==> src/rtl/hit_locator.sv <==
// Thresholds the active pixel stream, accumulates hit coordinates over a frame,
// then divides the latched totals sequentially to report the marker centroid.
//
// state | meaning
// ACC   | accumulating; waiting for a latched frame to evaluate
// DIV   | 30-step restoring divide of tot_x/tot_n and tot_y/tot_n
// DONE  | one-cycle valid pulse with updated x/y/found
module hit_locator #(
  parameter int          H_ACTIVE  = 1024,
  parameter int          V_ACTIVE  = 768,
  parameter logic [7:0]  THRESH    = 8'hC0,
  parameter int          MIN_COUNT = 4
) (
  input  logic        clk,
  input  logic        rst_n,
  input  logic [10:0] hcount,
  input  logic [9:0]  vcount,
  input  logic [23:0] pixel,
  output logic [10:0] x,
  output logic [9:0]  y,
  output logic        found,
  output logic        valid
);

  localparam logic [1:0] ACC  = 2'd0;
  localparam logic [1:0] DIV  = 2'd1;
  localparam logic [1:0] DONE = 2'd2;

  localparam logic [10:0] H_LAST   = 11'(H_ACTIVE - 1);
  localparam logic [9:0]  V_LAST   = 10'(V_ACTIVE - 1);
  localparam logic [4:0]  DIV_BITS = 5'd30;

  logic [1:0]  state;
  logic [4:0]  iter;
  logic        pending;
  logic [29:0] sum_x, sum_y, tot_x, tot_y;
  logic [19:0] cnt, tot_n;
  logic [29:0] sum_x_next, sum_y_next;
  logic [19:0] cnt_next;
  logic [19:0] rem_x, rem_y;
  logic [29:0] quo_x, quo_y;
  logic [49:0] step_x, step_y;
  logic        active, hit, frame_end;

  // One restoring step: shift in the next dividend bit, subtract if it fits.
  function automatic logic [49:0] div_step(input logic [19:0] rem,
                                           input logic [29:0] quo,
                                           input logic [19:0] d);
    logic [20:0] r;
    logic [29:0] q;
    r = {rem, quo[29]};
    q = {quo[28:0], 1'b0};
    if (r >= {1'b0, d}) begin
      r    = r - {1'b0, d};
      q[0] = 1'b1;
    end
    return {r[19:0], q};
  endfunction

  always_comb begin
    active     = (hcount < 11'(H_ACTIVE)) && (vcount < 10'(V_ACTIVE));
    hit        = active && (pixel[23:16] >= THRESH) && (pixel[15:8] >= THRESH)
                 && (pixel[7:0] >= THRESH);
    frame_end  = (hcount == H_LAST) && (vcount == V_LAST);
    sum_x_next = sum_x + (hit ? {19'd0, hcount} : 30'd0);
    sum_y_next = sum_y + (hit ? {20'd0, vcount} : 30'd0);
    cnt_next   = cnt + {19'd0, hit};
    // First step happens on the ACC->DIV edge, straight from the latched totals.
    step_x     = div_step((state == ACC) ? 20'd0 : rem_x,
                          (state == ACC) ? tot_x : quo_x, tot_n);
    step_y     = div_step((state == ACC) ? 20'd0 : rem_y,
                          (state == ACC) ? tot_y : quo_y, tot_n);
  end

  always_ff @(posedge clk or negedge rst_n) begin
    if (!rst_n) begin
      sum_x   <= '0;
      sum_y   <= '0;
      cnt     <= '0;
      tot_x   <= '0;
      tot_y   <= '0;
      tot_n   <= '0;
      pending <= 1'b0;
    end else begin
      pending <= 1'b0;
      if (frame_end) begin
        sum_x <= '0;
        sum_y <= '0;
        cnt   <= '0;
        // A frame ending while the divider is busy is dropped.
        if (state == ACC) begin
          tot_x   <= sum_x_next;
          tot_y   <= sum_y_next;
          tot_n   <= cnt_next;
          pending <= 1'b1;
        end
      end else begin
        sum_x <= sum_x_next;
        sum_y <= sum_y_next;
        cnt   <= cnt_next;
      end
    end
  end

  always_ff @(posedge clk or negedge rst_n) begin
    if (!rst_n) begin
      state <= ACC;
      iter  <= '0;
      rem_x <= '0;
      rem_y <= '0;
      quo_x <= '0;
      quo_y <= '0;
      x     <= '0;
      y     <= '0;
      found <= 1'b0;
      valid <= 1'b0;
    end else begin
      valid <= 1'b0;
      case (state)
        ACC: begin
          if (pending) begin
            if (tot_n >= 20'(MIN_COUNT)) begin
              state          <= DIV;
              {rem_x, quo_x} <= step_x;
              {rem_y, quo_y} <= step_y;
              iter           <= 5'd1;
            end else begin
              state <= DONE;
              found <= 1'b0;
              valid <= 1'b1;
            end
          end
        end
        DIV: begin
          if (iter == DIV_BITS) begin
            state <= DONE;
            x     <= quo_x[10:0];
            y     <= quo_y[9:0];
            found <= 1'b1;
            valid <= 1'b1;
          end else begin
            {rem_x, quo_x} <= step_x;
            {rem_y, quo_y} <= step_y;
            iter           <= iter + 5'd1;
          end
        end
        DONE:    state <= ACC;
        default: state <= ACC;
      endcase
    end
  end

endmodule

==> config.mk <==
export PLATFORM = asap7
export DESIGN_NAME = hit_locator
export DESIGN_NICKNAME = d
export VERILOG_FILES = /design/src/rtl/hit_locator.sv
export SDC_FILE = /design/constraint.sdc
export NUM_CORES = 1
export LEC_CHECK = 0
export ABC_CLOCK_PERIOD_IN_PS = 840
export BUFFER_PORTS_ARGS = -buffer_cell BUFx2_ASAP7_75t_R
export CORE_ASPECT_RATIO = 1.75
export CORE_MARGIN = 0.75
export CORE_UTILIZATION = 50
export CORNER = TC
export CTS_CLUSTER_SIZE = 8
export DETAILED_ROUTE_END_ITERATION = 10
export GPL_TIMING_DRIVEN = 0
export PLACE_DENSITY = 0.69
export SYNTH_ARGS = -nofsm -noshare
export SYNTH_HDL_FRONTEND = slang
export SYNTH_SLANG_ARGS = --single-unit
==> constraint.sdc <==
# times in ps, capacitances in fF
create_clock -name clk -period 840 [get_ports clk]
set_input_delay 42 -clock clk [delete_from_list [all_inputs] [get_ports clk]]
set_output_delay 42 -clock clk [all_outputs]
set_load 1 [all_outputs]
==> results of run 1 <==
## timing repair
| action | CTS | global route |
|---|---|---|
| endpoints found under the setup margin | 0 | 0 |
| endpoints found under the hold margin | 48 | 0 |
| setup buffers | 0 | 0 |
| hold buffers | 4 | 0 |
## where the power goes
group / total, mW / switching (mW) / leakage [nW] / internal (mW)
sequential: 0.330 / 0.0263 / 45.9 / 0.303
clock: 0.514 / 0.183 / 21.3 / 0.330
combinational: 0.172 / 0.0810 / 227 / 0.0913
total: 1.02 / 0.290 / 294 / 0.725
## cells by family (layout without fill, tap and decap cells)
family	after synthesis	count (layout)	share of synthesized area
AO/OA/AOI/OAI	590	590	0.226
AND/OR/NAND/NOR	565	565	0.183
buffers and inverters	362	457	0.0736
flip-flops	291	291	0.397
XOR/XNOR	189	189	0.109
adder cells (fa/ha/maj)	24	24	0.0121
other	1	291	0.000157
## cell usage after synthesis (4+ instances only)
cell         count  area (um^2)
AOI21x1         18         2.10
OR5x1           12         1.40
BUFx3            6        0.525
OAI21x1         19         2.22
OA21x2         191         19.5
OA22x2           6        0.875
AND2x2         161         14.1
NOR2x1          43         3.76
XNOR2x2         99         15.9
OR4x1           22         2.25
INVx1          226         9.89
DFFASRHQNx1    291          110
OR3x1           62         5.42
NAND2x1        142         12.4
AND4x1          21         2.14
AND5x1           8        0.933
MAJx2           21         2.76
OA211x2         96         11.2
XOR2x2          88         14.1
AO21x1         194         17.0
AOI211x1         9         1.57
AO32x1          12         1.40
OAI22x1          5        0.729
BUFx2          121         8.82
AO22x1          19         2.49
BUFx6f           7         1.02
OR2x2           41         3.59
OA31x2           4        0.875
AND3x1          50         4.37
## worst reg2reg max path, stage delays in order (launching register included)
cell and delay, ps:
DFFASRHQNx1 59, BUFx6f 25, NAND2x1 39, BUFx2 52, AOI21x1 27, NOR2x1 21
FAx1 34, AO32x1 47, OA211x2 35, OA211x2 39, AO211x2 25, AND3x2 24
AO21x1 34, AO21x1 26, XOR2x2 36, OA211x2 28, OA31x2 26
## stage by stage
step | utilization | setup slack [ps] | cells | area, um^2 | total power [mW]
after floorplan | - | 241 | 2312 | 291 | 0.475
after CTS | 0.572 | 247 | 2637 | 316 | 1.02
after detailed placement | 0.546 | 164 | 2587 | 302 | 0.504
after global routing | 0.572 | 232 | 2637 | 316 | 1.04
after global placement | 0.543 | 167 | 2584 | 301 | 0.502
final | 0.572 | 243 | 2637 | 316 | 1.02
## final cells by class
type	count	area share
flip-flops and latches	291	0.349
clock inverters	3	0.00267
clock buffers	43	0.0413
repair buffers	49	0.0151
tie cells	291	0.0402
plain buffers	136	0.0335
inverters	226	0.0313
well taps	230	0.0212
multi-input cells	1368	0.466
## sequential cells by signal (all words and copies together) (netlist names), 2 cells and up
| signal | count |
|---|---|
| y | 10 |
| rem_y | 20 |
| rem_x | 20 |
| tot_n | 20 |
| cnt | 20 |
| sum_y | 30 |
| sum_x | 30 |
| iter | 5 |
| quo_y | 30 |
| tot_x | 30 |
| tot_y | 30 |
| quo_x | 30 |
| x | 11 |
| state | 2 |
## worst max path at each step
stage               cells after the start            startpoint                    end
finish                                 16  state[1]$_DFFE_PN0P_  rem_x[16]$_DFFE_PN0P_
detailed placement                     19             vcount[9]  tot_y[28]$_DFFE_PN0P_
global placement                       19             vcount[9]  tot_y[28]$_DFFE_PN0P_
CTS                                    16  state[1]$_DFFE_PN0P_  rem_x[16]$_DFFE_PN0P_
floorplan                              18             vcount[9]  tot_y[18]$_DFFE_PN0P_
global route                           16  state[1]$_DFFE_PN0P_  rem_x[16]$_DFFE_PN0P_
## metal layers
layer  share of wire  track usage
M2              0.30        0.226
M3              0.60        0.311
M4             0.058       0.0139
M5             0.037       0.0328
M6                 0            0
M7                 0            0
==> impl_results.md, run 1 <==
- DRT Wirelength: 6440 um
- GR Overflow Total: 0
- DRT M2 WL: 1940 um
- # IOs: 70
- Dpl hpwl: around 5000 um
- # diodes: 0
- Ys Warns: 1
- # H-tree levels: 2
- Clock transition at path regs: 10 ps
- CP required: ~900 ps
- Startpoint Class: flip-flop
- Hold Crit Class: in2async
- Highest net fanout along the worst path: 10
- Synth-to-layout area growth: 13.7%
- Leak pwr: around 300 nW
- Clock tree buffer depth: 3
- WHS: 1.53 ps
- Die width: roughly 19 um
- Post-Syn Instances: 2,022
- Reg2Reg Depth: 16
- Synth Cell Area: 278 um^2
- Critical Path AT: 670 ps
- Gr usage total: 0.123
- Delay-heaviest family, CP: compound AO/OA/AOI/OAI gates
- Die area: approximately 630 um^2
- Max-slew violation count: 0
- Cts repair resizes: 0
- M3 wire len: 3890 um
- Worst Setup End Kind: flip-flop
- TritonCTS Buffers: 42
- First-pass DRT Iterations: 6
- Worst Max-Slew Pin Slew: between 200 and 300 ps
- DRC: 0
- Final setup viols: 0
- Most frequent cells in the layout: DFFASRHQNx1, TIEHIx1, INVx1
- M4 wire length: 376 um
- Wire length of the first global-routing pass: 9730 um
- Worst Path Class, Setup: reg2reg
- Seq cells post-synth: between 200 and 300
- Async set-reset flop share out of synthesis: 1.00
- # port buffers: 42
- Worst stage delay on the critical path: 59 ps
- Status: complete, no violations
- Fin. Hold Viols: 0
- CP Buf/Inv Count: 2
- Layout cell share with drive strength beyond 1: 0.395
- NumNets Final: 2,455
- Clock root cell: BUFx8
- Area of the core: 553 um^2
- Register area share after synthesis: 0.397
- DR vias: ~20,000
- ANT nets after route: 0
- Initial drt markers: approximately 330
- R2R Setup Slk: 243 ps
- Unrepaired setup endpoints after global routing: no
- Max VDD drop: approximately 1600 uV
- TritonCTS clock tree: done
- Number of global-route vias before repair: 18,158
- Clk sinks: 291
- Die Y: roughly 33 um
- Relative slew slack: 0.183
- Critical path cell sequence: BUFx6f -> NAND2x1 -> BUFx2 -> AOI21x1 -> NOR2x1 -> FAx1 -> AO32x1 -> OA211x2 -> OA211x2 -> AO211x2 -> AND3x2 -> AO21x1 -> AO21x1 -> XOR2x2 -> OA211x2 -> OA31x2
- Sum Neg Setup Slack: 0 ps
- FF-to-FF Start: state[1]$_DFFE_PN0P_
- Worst-Skew Late Latency: 99 ps
- Vias/cell: 7.41
- Multi-input logic area: 147 um^2
- Minimum clock period: 597 ps
- Count of different cell masters after synthesis: 44
- Fmax achieved: between 1500 and 2000 MHz
- GPL Wtd Cong: 0.593
- Final Cycle Share: 0.711
- # rows: 115
- Syn Area/Cell: 0.138 um^2
- Setup Skew: about 14 ps
- Most frequent cell on the critical path: OA211x2
- Largest net degree at the start of global routing: 88
- Slowest CP cell: DFFASRHQNx1
- Fill count: 2,918
- Reg area: ~110 um^2
- Max cap viols: 0
- Starting density of the core: 0.503
- Wirelength per Cell: about 2.4 um
- FF-to-FF End: rem_x[16]$_DFFE_PN0P_
- Primary FF master, synth: DFFASRHQNx1
- Power Dens Cells: about 3200 nW/um^2
(Power assumes the default switching activity.)
==> run 2, diff against run 1 <==
Settings changed: ABC_AREA set to 1, ABC_CLOCK_PERIOD_IN_PS 840 to 607.
Clock period 840 ps to 607 ps, I/O delays scaled along.
==> impl_results.md, run 2 <==
- Status: complete, no violations
- Final Core Density: 0.571
- DRT M2 WL: 2140 um
- Power Dens Cells: between 4000 and 5000 nW/um^2
- Die Y: between 30 and 40 um
- Critical Path AT: 583 ps
- Syn Area/Cell: 0.128 um^2
- CP required: 680 ps
- # diodes: 0
- Cts repair resizes: 0
- Layout cell share with drive strength beyond 1: 0.176
- Wire length of the first global-routing pass: between 10,000 and 15,000 um
- Startpoint Class: flip-flop
- NumNets Final: 2,747
- # H-tree levels: 2
- Most frequent cell on the critical path: AOI21x1
- Relative slew slack: 0.130
- Die width: 19.9 um
- Worst stage delay on the critical path: 66 ps
- Commonest cells in the synthesized netlist: NOR2x1, INVx1, DFFASRHQNx1
- Clock transition at path regs: 10 ps
- Die area: 668 um^2
- Count leader, synth: NOR2x1
- Setup Skew: ~9.7 ps
- FF-to-FF End: rem_x[18]$_DFFE_PN0P_
- Top-area cell type share of the netlist area: 0.374
- Clock tree buffer depth: 3
- R2R Setup Slk: 96 ps
- Highest net fanout along the worst path: 10
- # IOs: 70
- DRC: 0
- Ys Warns: 1
- GPL Wtd Cong: 0.583
- Fmax achieved: 1960 MHz
- Worst Setup End Kind: flip-flop
- Minimum clock period: 511 ps
- Seq cells post-synth: 291
- Async set-reset flop share out of synthesis: 1.00
- Hold Crit Class: in2reg
- Primary FF master, synth: DFFASRHQNx1
- Leak pwr: slightly below 300 nW
- Final Cycle Share: 0.841
- Hold_buf cts: 5
- WHS: around 11 ps
- Number of global-route vias before repair: 19,945
- Area of the core: between 500 and 600 um^2
- Vias/cell: between 7 and 8
- M4 wire length: approximately 450 um
- FF-to-FF Start: state[1]$_DFFE_PN0P_
- Worst Path Class, Setup: reg2reg
- DR vias: about 21,000
- Register area share after synthesis: 0.374
- Combinational share of power: 0.189
- Setup crit end: rem_x[18]$_DFFE_PN0P_
- GR Overflow Total: 0
- Unrepaired setup endpoints after global routing: no
- M3 wire len: 4230 um
- Commonest non-fill, non-tap cell in the layout: NOR2x1
- Gr usage total: 0.131
- DRT Wirelength: 7070 um
- Final setup viols: 0
- # port buffers: 51
- Starting density of the core: 0.506
- Max VDD drop: between 3000 and 4000 uV
- Clk sinks: 291
- Synth area leader: DFFASRHQNx1
- TritonCTS clock tree: done
- Post-CTS Setup Bufs: 0
- Reg2Reg Depth: 15
- Slowest CP cell: DFFASRHQNx1
- Internal power: 949 uW
- Design Power: 1.39 mW
- Psw: ~440 uW
- Crit path launch: state[1]$_DFFE_PN0P_
- ANT nets after route: 0
- Max cap viols: 0
- Worst Max-Slew Pin Slew: 278 ps
- Sequential Power Share: 0.306
- Synth-to-layout area growth: 13.0%
- Sw Share: 0.318
- Largest net degree at the start of global routing: 101
- Critical path cell sequence: BUFx6f -> NAND2x2 -> BUFx3 -> BUFx2 -> AOI21x1 -> NOR2x1 -> FAx1 -> NAND3x1 -> AOI21x1 -> OAI21x1 -> AOI21x1 -> AOI21x1 -> AND2x2 -> NOR2x1 -> OAI21x1
- Clock power share: 0.505
- Wirelength per Cell: 2.41 um
- Worst-Skew Late Latency: 97 ps
- Clock root cell: BUFx8
- Sum Neg Setup Slack: 0 ps
- Max-slew violation count: 0
- Post-Syn Instances: about 2,300
- Fin cells: 2,934
- Count of different cell masters after synthesis: 42
- TritonCTS Buffers: 42
- Inst Count DP: 2,884
- # rows: 118
- Fin. Hold Viols: 0
- Most frequent cells in the layout: NOR2x1, INVx1, DFFASRHQNx1, TIEHIx1, AO21x1
- Initial drt markers: 385
- Dpl hpwl: ~5600 um
- Synth Cell Area: between 200 and 300 um^2
- First-pass DRT Iterations: 4
- Leading post-synthesis cells by cell area: DFFASRHQNx1, NOR2x1, AO21x1
-- run 2: per-stage QoR --
step	instance area, um^2	setup slack (ps)
after global placement	318	14.1
after floorplan	308	177
after detailed placement	320	102
after CTS	333	103
after global routing	333	83.2
final	333	96.2
-- run 2: cell families (layout without fill, tap and decap cells) --
logic type	count (synthesis)	after routing	share of synthesized area
flops	291	291	0.374
xor+xnor	93	93	0.0506
other cells	1	291	0.000148
buf+inv	452	556	0.0816
simple gates	862	862	0.276
fa+ha+maj	6	6	0.00341
compound gates	599	599	0.214
-- run 2: worst min-delay path by stage --
| stage | start | slack [ps] | depth (start not counted) | to |
|---|---|---|---|---|
| detailed placement | rst_n | 34 | 1 | cnt[16]$_DFF_PN0_ |
| floorplan | rst_n | 9 | 0 | cnt[0]$_DFF_PN0_ |
| global route | vcount[0] | 5 | 5 | sum_y[0]$_DFF_PN0_ |
| finish | vcount[0] | 11 | 5 | sum_y[0]$_DFF_PN0_ |
| CTS | vcount[0] | 4 | 5 | sum_y[0]$_DFF_PN0_ |
| global placement | quo_x[11]$_DFFE_PN0P_ | 58 | 1 | quo_x[11]$_DFFE_PN0P_ |
-- run 2: per-layer routing --
metal  vias to the layer above  share of wire  GRT usage
M7                           -              0          0
M6                           0              0          0
M5                           0          0.036     0.0340
M4                         138          0.063     0.0196
M3                         973           0.60      0.327
M2                       11887           0.30      0.243
M1                        7851              -          -
-- run 2: layout make-up --
cell class                      count  area (um^2)
Buffer                             87         7.98
Clock buffer                       43         13.1
Clock inverter                      2        0.233
Fill cell                        3118          250
Inverter                          365         16.1
Multi-Input combinational cell   1560          160
Sequential cell                   291          110
Tap cell                          236         6.88
Tie cell                          291         12.7
Timing Repair Buffer               59         5.50
-- run 2: worst max-delay path, delay by kind of cell (launching register included) --
family | cells | cell delay [ps]
flip-flops | 1 | 66
buffers and inverters | 3 | 118
adder cells (fa/ha/maj) | 1 | 39
AO/OA/AOI/OAI | 6 | 132
AND/OR/NAND/NOR | 5 | 123
-- run 2: power groups by stage --
stage               combinational [mW]  sequential (mW)  clock (mW)
finish                           0.263            0.425       0.703
global placement                 0.256            0.434           0
detailed placement               0.261            0.431           0
CTS                              0.262            0.425       0.708
global route                     0.277            0.426       0.731
floorplan                        0.219            0.428           0
==> run 3, diff against run 2 <==
Settings changed: ABC_CLOCK_PERIOD_IN_PS 607 to 440, PLACE_DENSITY 0.69 to 0.71.
Clock period 607 ps to 440 ps, I/O delays scaled along.
==> impl_results.md, run 3 (synthesized netlist as in run 2, its figures left out) <==
- Most frequent cells in the layout: NOR2x1, INVx1, DFFASRHQNx1, TIEHIx1, AO21x1
- # H-tree levels: 2
- Relative slew slack: 0.254
- Crit path launch: state[1]$_DFFE_PN0P_
- NumNets Final: 2,796
- Clock tree buffer depth: 3
- Largest net degree at the start of global routing: 103
- Internal power: about 1.3 mW
- DR vias: roughly 21,000
- Final Worst Setup Slack: 3.91 ps
- Max-slew violation count: 0
- Layout cell share with drive strength beyond 1: 0.197
- WHS: between 7 and 8 ps
- Final setup viols: 0
- Worst-Skew Late Latency: 96 ps
- Clk sinks: about 290
- GPL Wtd Cong: 0.581
- Hold Crit Class: in2reg
- TritonCTS clock tree: done
- Highest net fanout along the worst path: 9
- CP required: slightly above 500 ps
- Fin. Hold Viols: 0
- Vias/cell: 7.10
- Pre-CTS WS: -57.6 ps
- Starting density of the core: 0.506
- Inst Count DP: 2,884
- Die width: 19.9 um
- Fill count: 3,086
- Fin cells: 2,984
- Die Y: 33.6 um
- Final Cycle Share: 0.991
- Status: complete, no violations
- Critical Path AT: 510 ps
- Sequential Power Share: 0.303
- Dpl hpwl: 5560 um
- Startpoint Class: flip-flop
- Sum Neg Setup Slack: 0 ps
- Worst Setup End Kind: flip-flop
- # IOs: 70
- Commonest non-fill, non-tap cell in the layout: NOR2x1
- Wirelength per Cell: 2.38 um
- Psw: around 620 uW
- Synth-to-layout area growth: 15.5%
- Worst Path Class, Setup: reg2reg
- GR Overflow Total: 0
- Power Dens Cells: approximately 5700 nW/um^2
- Leak pwr: 306 nW
- TritonCTS Buffers: 42
- ANT nets after route: 0
- Die area: 668 um^2
- DRC: 0
- Initial drt markers: 413
- R2R Setup Slk: 4 ps
- Multi-input logic area: 162 um^2
- Hold path start: vcount[6]
- Wire length of the first global-routing pass: 10,700 um
- Combinational share of power: 0.188
- First-pass DRT Iterations: 4
- Clock transition at path regs: about 11 ps
- Clock power share: 0.508
- Number of global-route vias before repair: 19,928
- Fmax achieved: roughly 2300 MHz
- # port buffers: 51
- # rows: 118
- Max cap viols: 0
- Area of the core: 583 um^2
- Unrepaired setup endpoints after global routing: yes
- Max VDD drop: 2640 uV
- Gr usage total: 0.129
- Worst Max-Slew Pin Slew: 239 ps
- Sw Share: 0.321
- FF-to-FF Start: state[1]$_DFFE_PN0P_
- Clock root cell: BUFx8
- Setup Skew: 10.9 ps
- Minimum clock period: 436 ps
- # diodes: 0
- Reg area: 110 um^2
- DRT Wirelength: 7100 um
==> run 3: changes by cell type in the layout (fill, tap and decap cells not counted), moves of 2 or more <==
cell / change
BUFx3: +43
NOR2x2: +8
NAND2x2: +7
BUFx2: -10
INVx1: -2
NAND2x1: -7
BUFx12f: +3
CKINVDCx11: +2
BUFx4f: +7
INVx2: +2
BUFx6f: +6
NOR2x1: -8
==> run 3: power by group through the flow <==
stage | combinational [mW] | clock (mW) | sequential, mW
global route | 0.383 | 1.02 | 0.588
CTS | 0.362 | 0.992 | 0.586
floorplan | 0.302 | 0 | 0.590
detailed placement | 0.361 | 0 | 0.595
finish | 0.365 | 0.984 | 0.587
global placement | 0.352 | 0 | 0.599
==> run 3: final cells by class <==
| type | instances | area share |
|---|---|---|
| repair buffers | 109 | 0.0301 |
| flip-flops and latches | 291 | 0.324 |
| plain buffers | 86 | 0.0256 |
| clock inverters | 3 | 0.00248 |
| inverters | 365 | 0.0474 |
| well taps | 236 | 0.0202 |
| clock buffers | 43 | 0.0384 |
| multi-input cells | 1560 | 0.475 |
| tie cells | 291 | 0.0374 |
==> run 3: worst max-delay path, cell delays in order, from the launching register on <==
cell	delay (ps)
DFFASRHQNx1	64
AND2x6	35
BUFx12f	23
BUFx12f	21
BUFx12f	19
NOR2x1	13
INVx2	14
FAx1	32
NAND3x1	37
AOI21x1	23
OAI21x1	25
AOI21x1	25
AOI21x1	20
AND2x2	23
NOR2x1	12
OAI21x1	13
==> run 3: metrics by stage <==
stage | power, mW | util | cell area [um^2]
after floorplan | 0.892 | - | 308
after global placement | 0.951 | 0.546 | 318
after detailed placement | 0.956 | 0.548 | 320
after CTS | 1.94 | 0.577 | 336
after global routing | 1.99 | 0.584 | 341
final | 1.94 | 0.584 | 341
==> run 3: routing by layer <==
layer | vias to the layer above | routed length, um | GRT usage
M6 | 0 | 0 | 0
M7 | - | 0 | 0
M3 | 1056 | 4270 | 0.326
M4 | 137 | 493 | 0.0168
M5 | 0 | 230 | 0.0316
M2 | 12054 | 2110 | 0.240
M1 | 7950 | - | -
==> run 3: worst paths after layout <==
check	endpoint	cells after the start
max	rem_x[18]$_DFFE_PN0P_	15
min	sum_y[6]$_DFF_PN0_	5
max reg2reg	rem_x[18]$_DFFE_PN0P_	15
min reg2reg	tot_x[12]$_DFFE_PN0P_	1
max in group asynchronous	sum_y[20]$_DFF_PN0_	6
min in group asynchronous	cnt[16]$_DFF_PN0_	4
==> run 3: timing repair <==
item	4_1_cts	5_1_grt
hold buffers	5	0
resized for setup	24	33
cloned	1	3
setup buffers	20	26
hold endpoints to repair	193	0
endpoints found under the setup margin	94	93
pin swaps	19	39
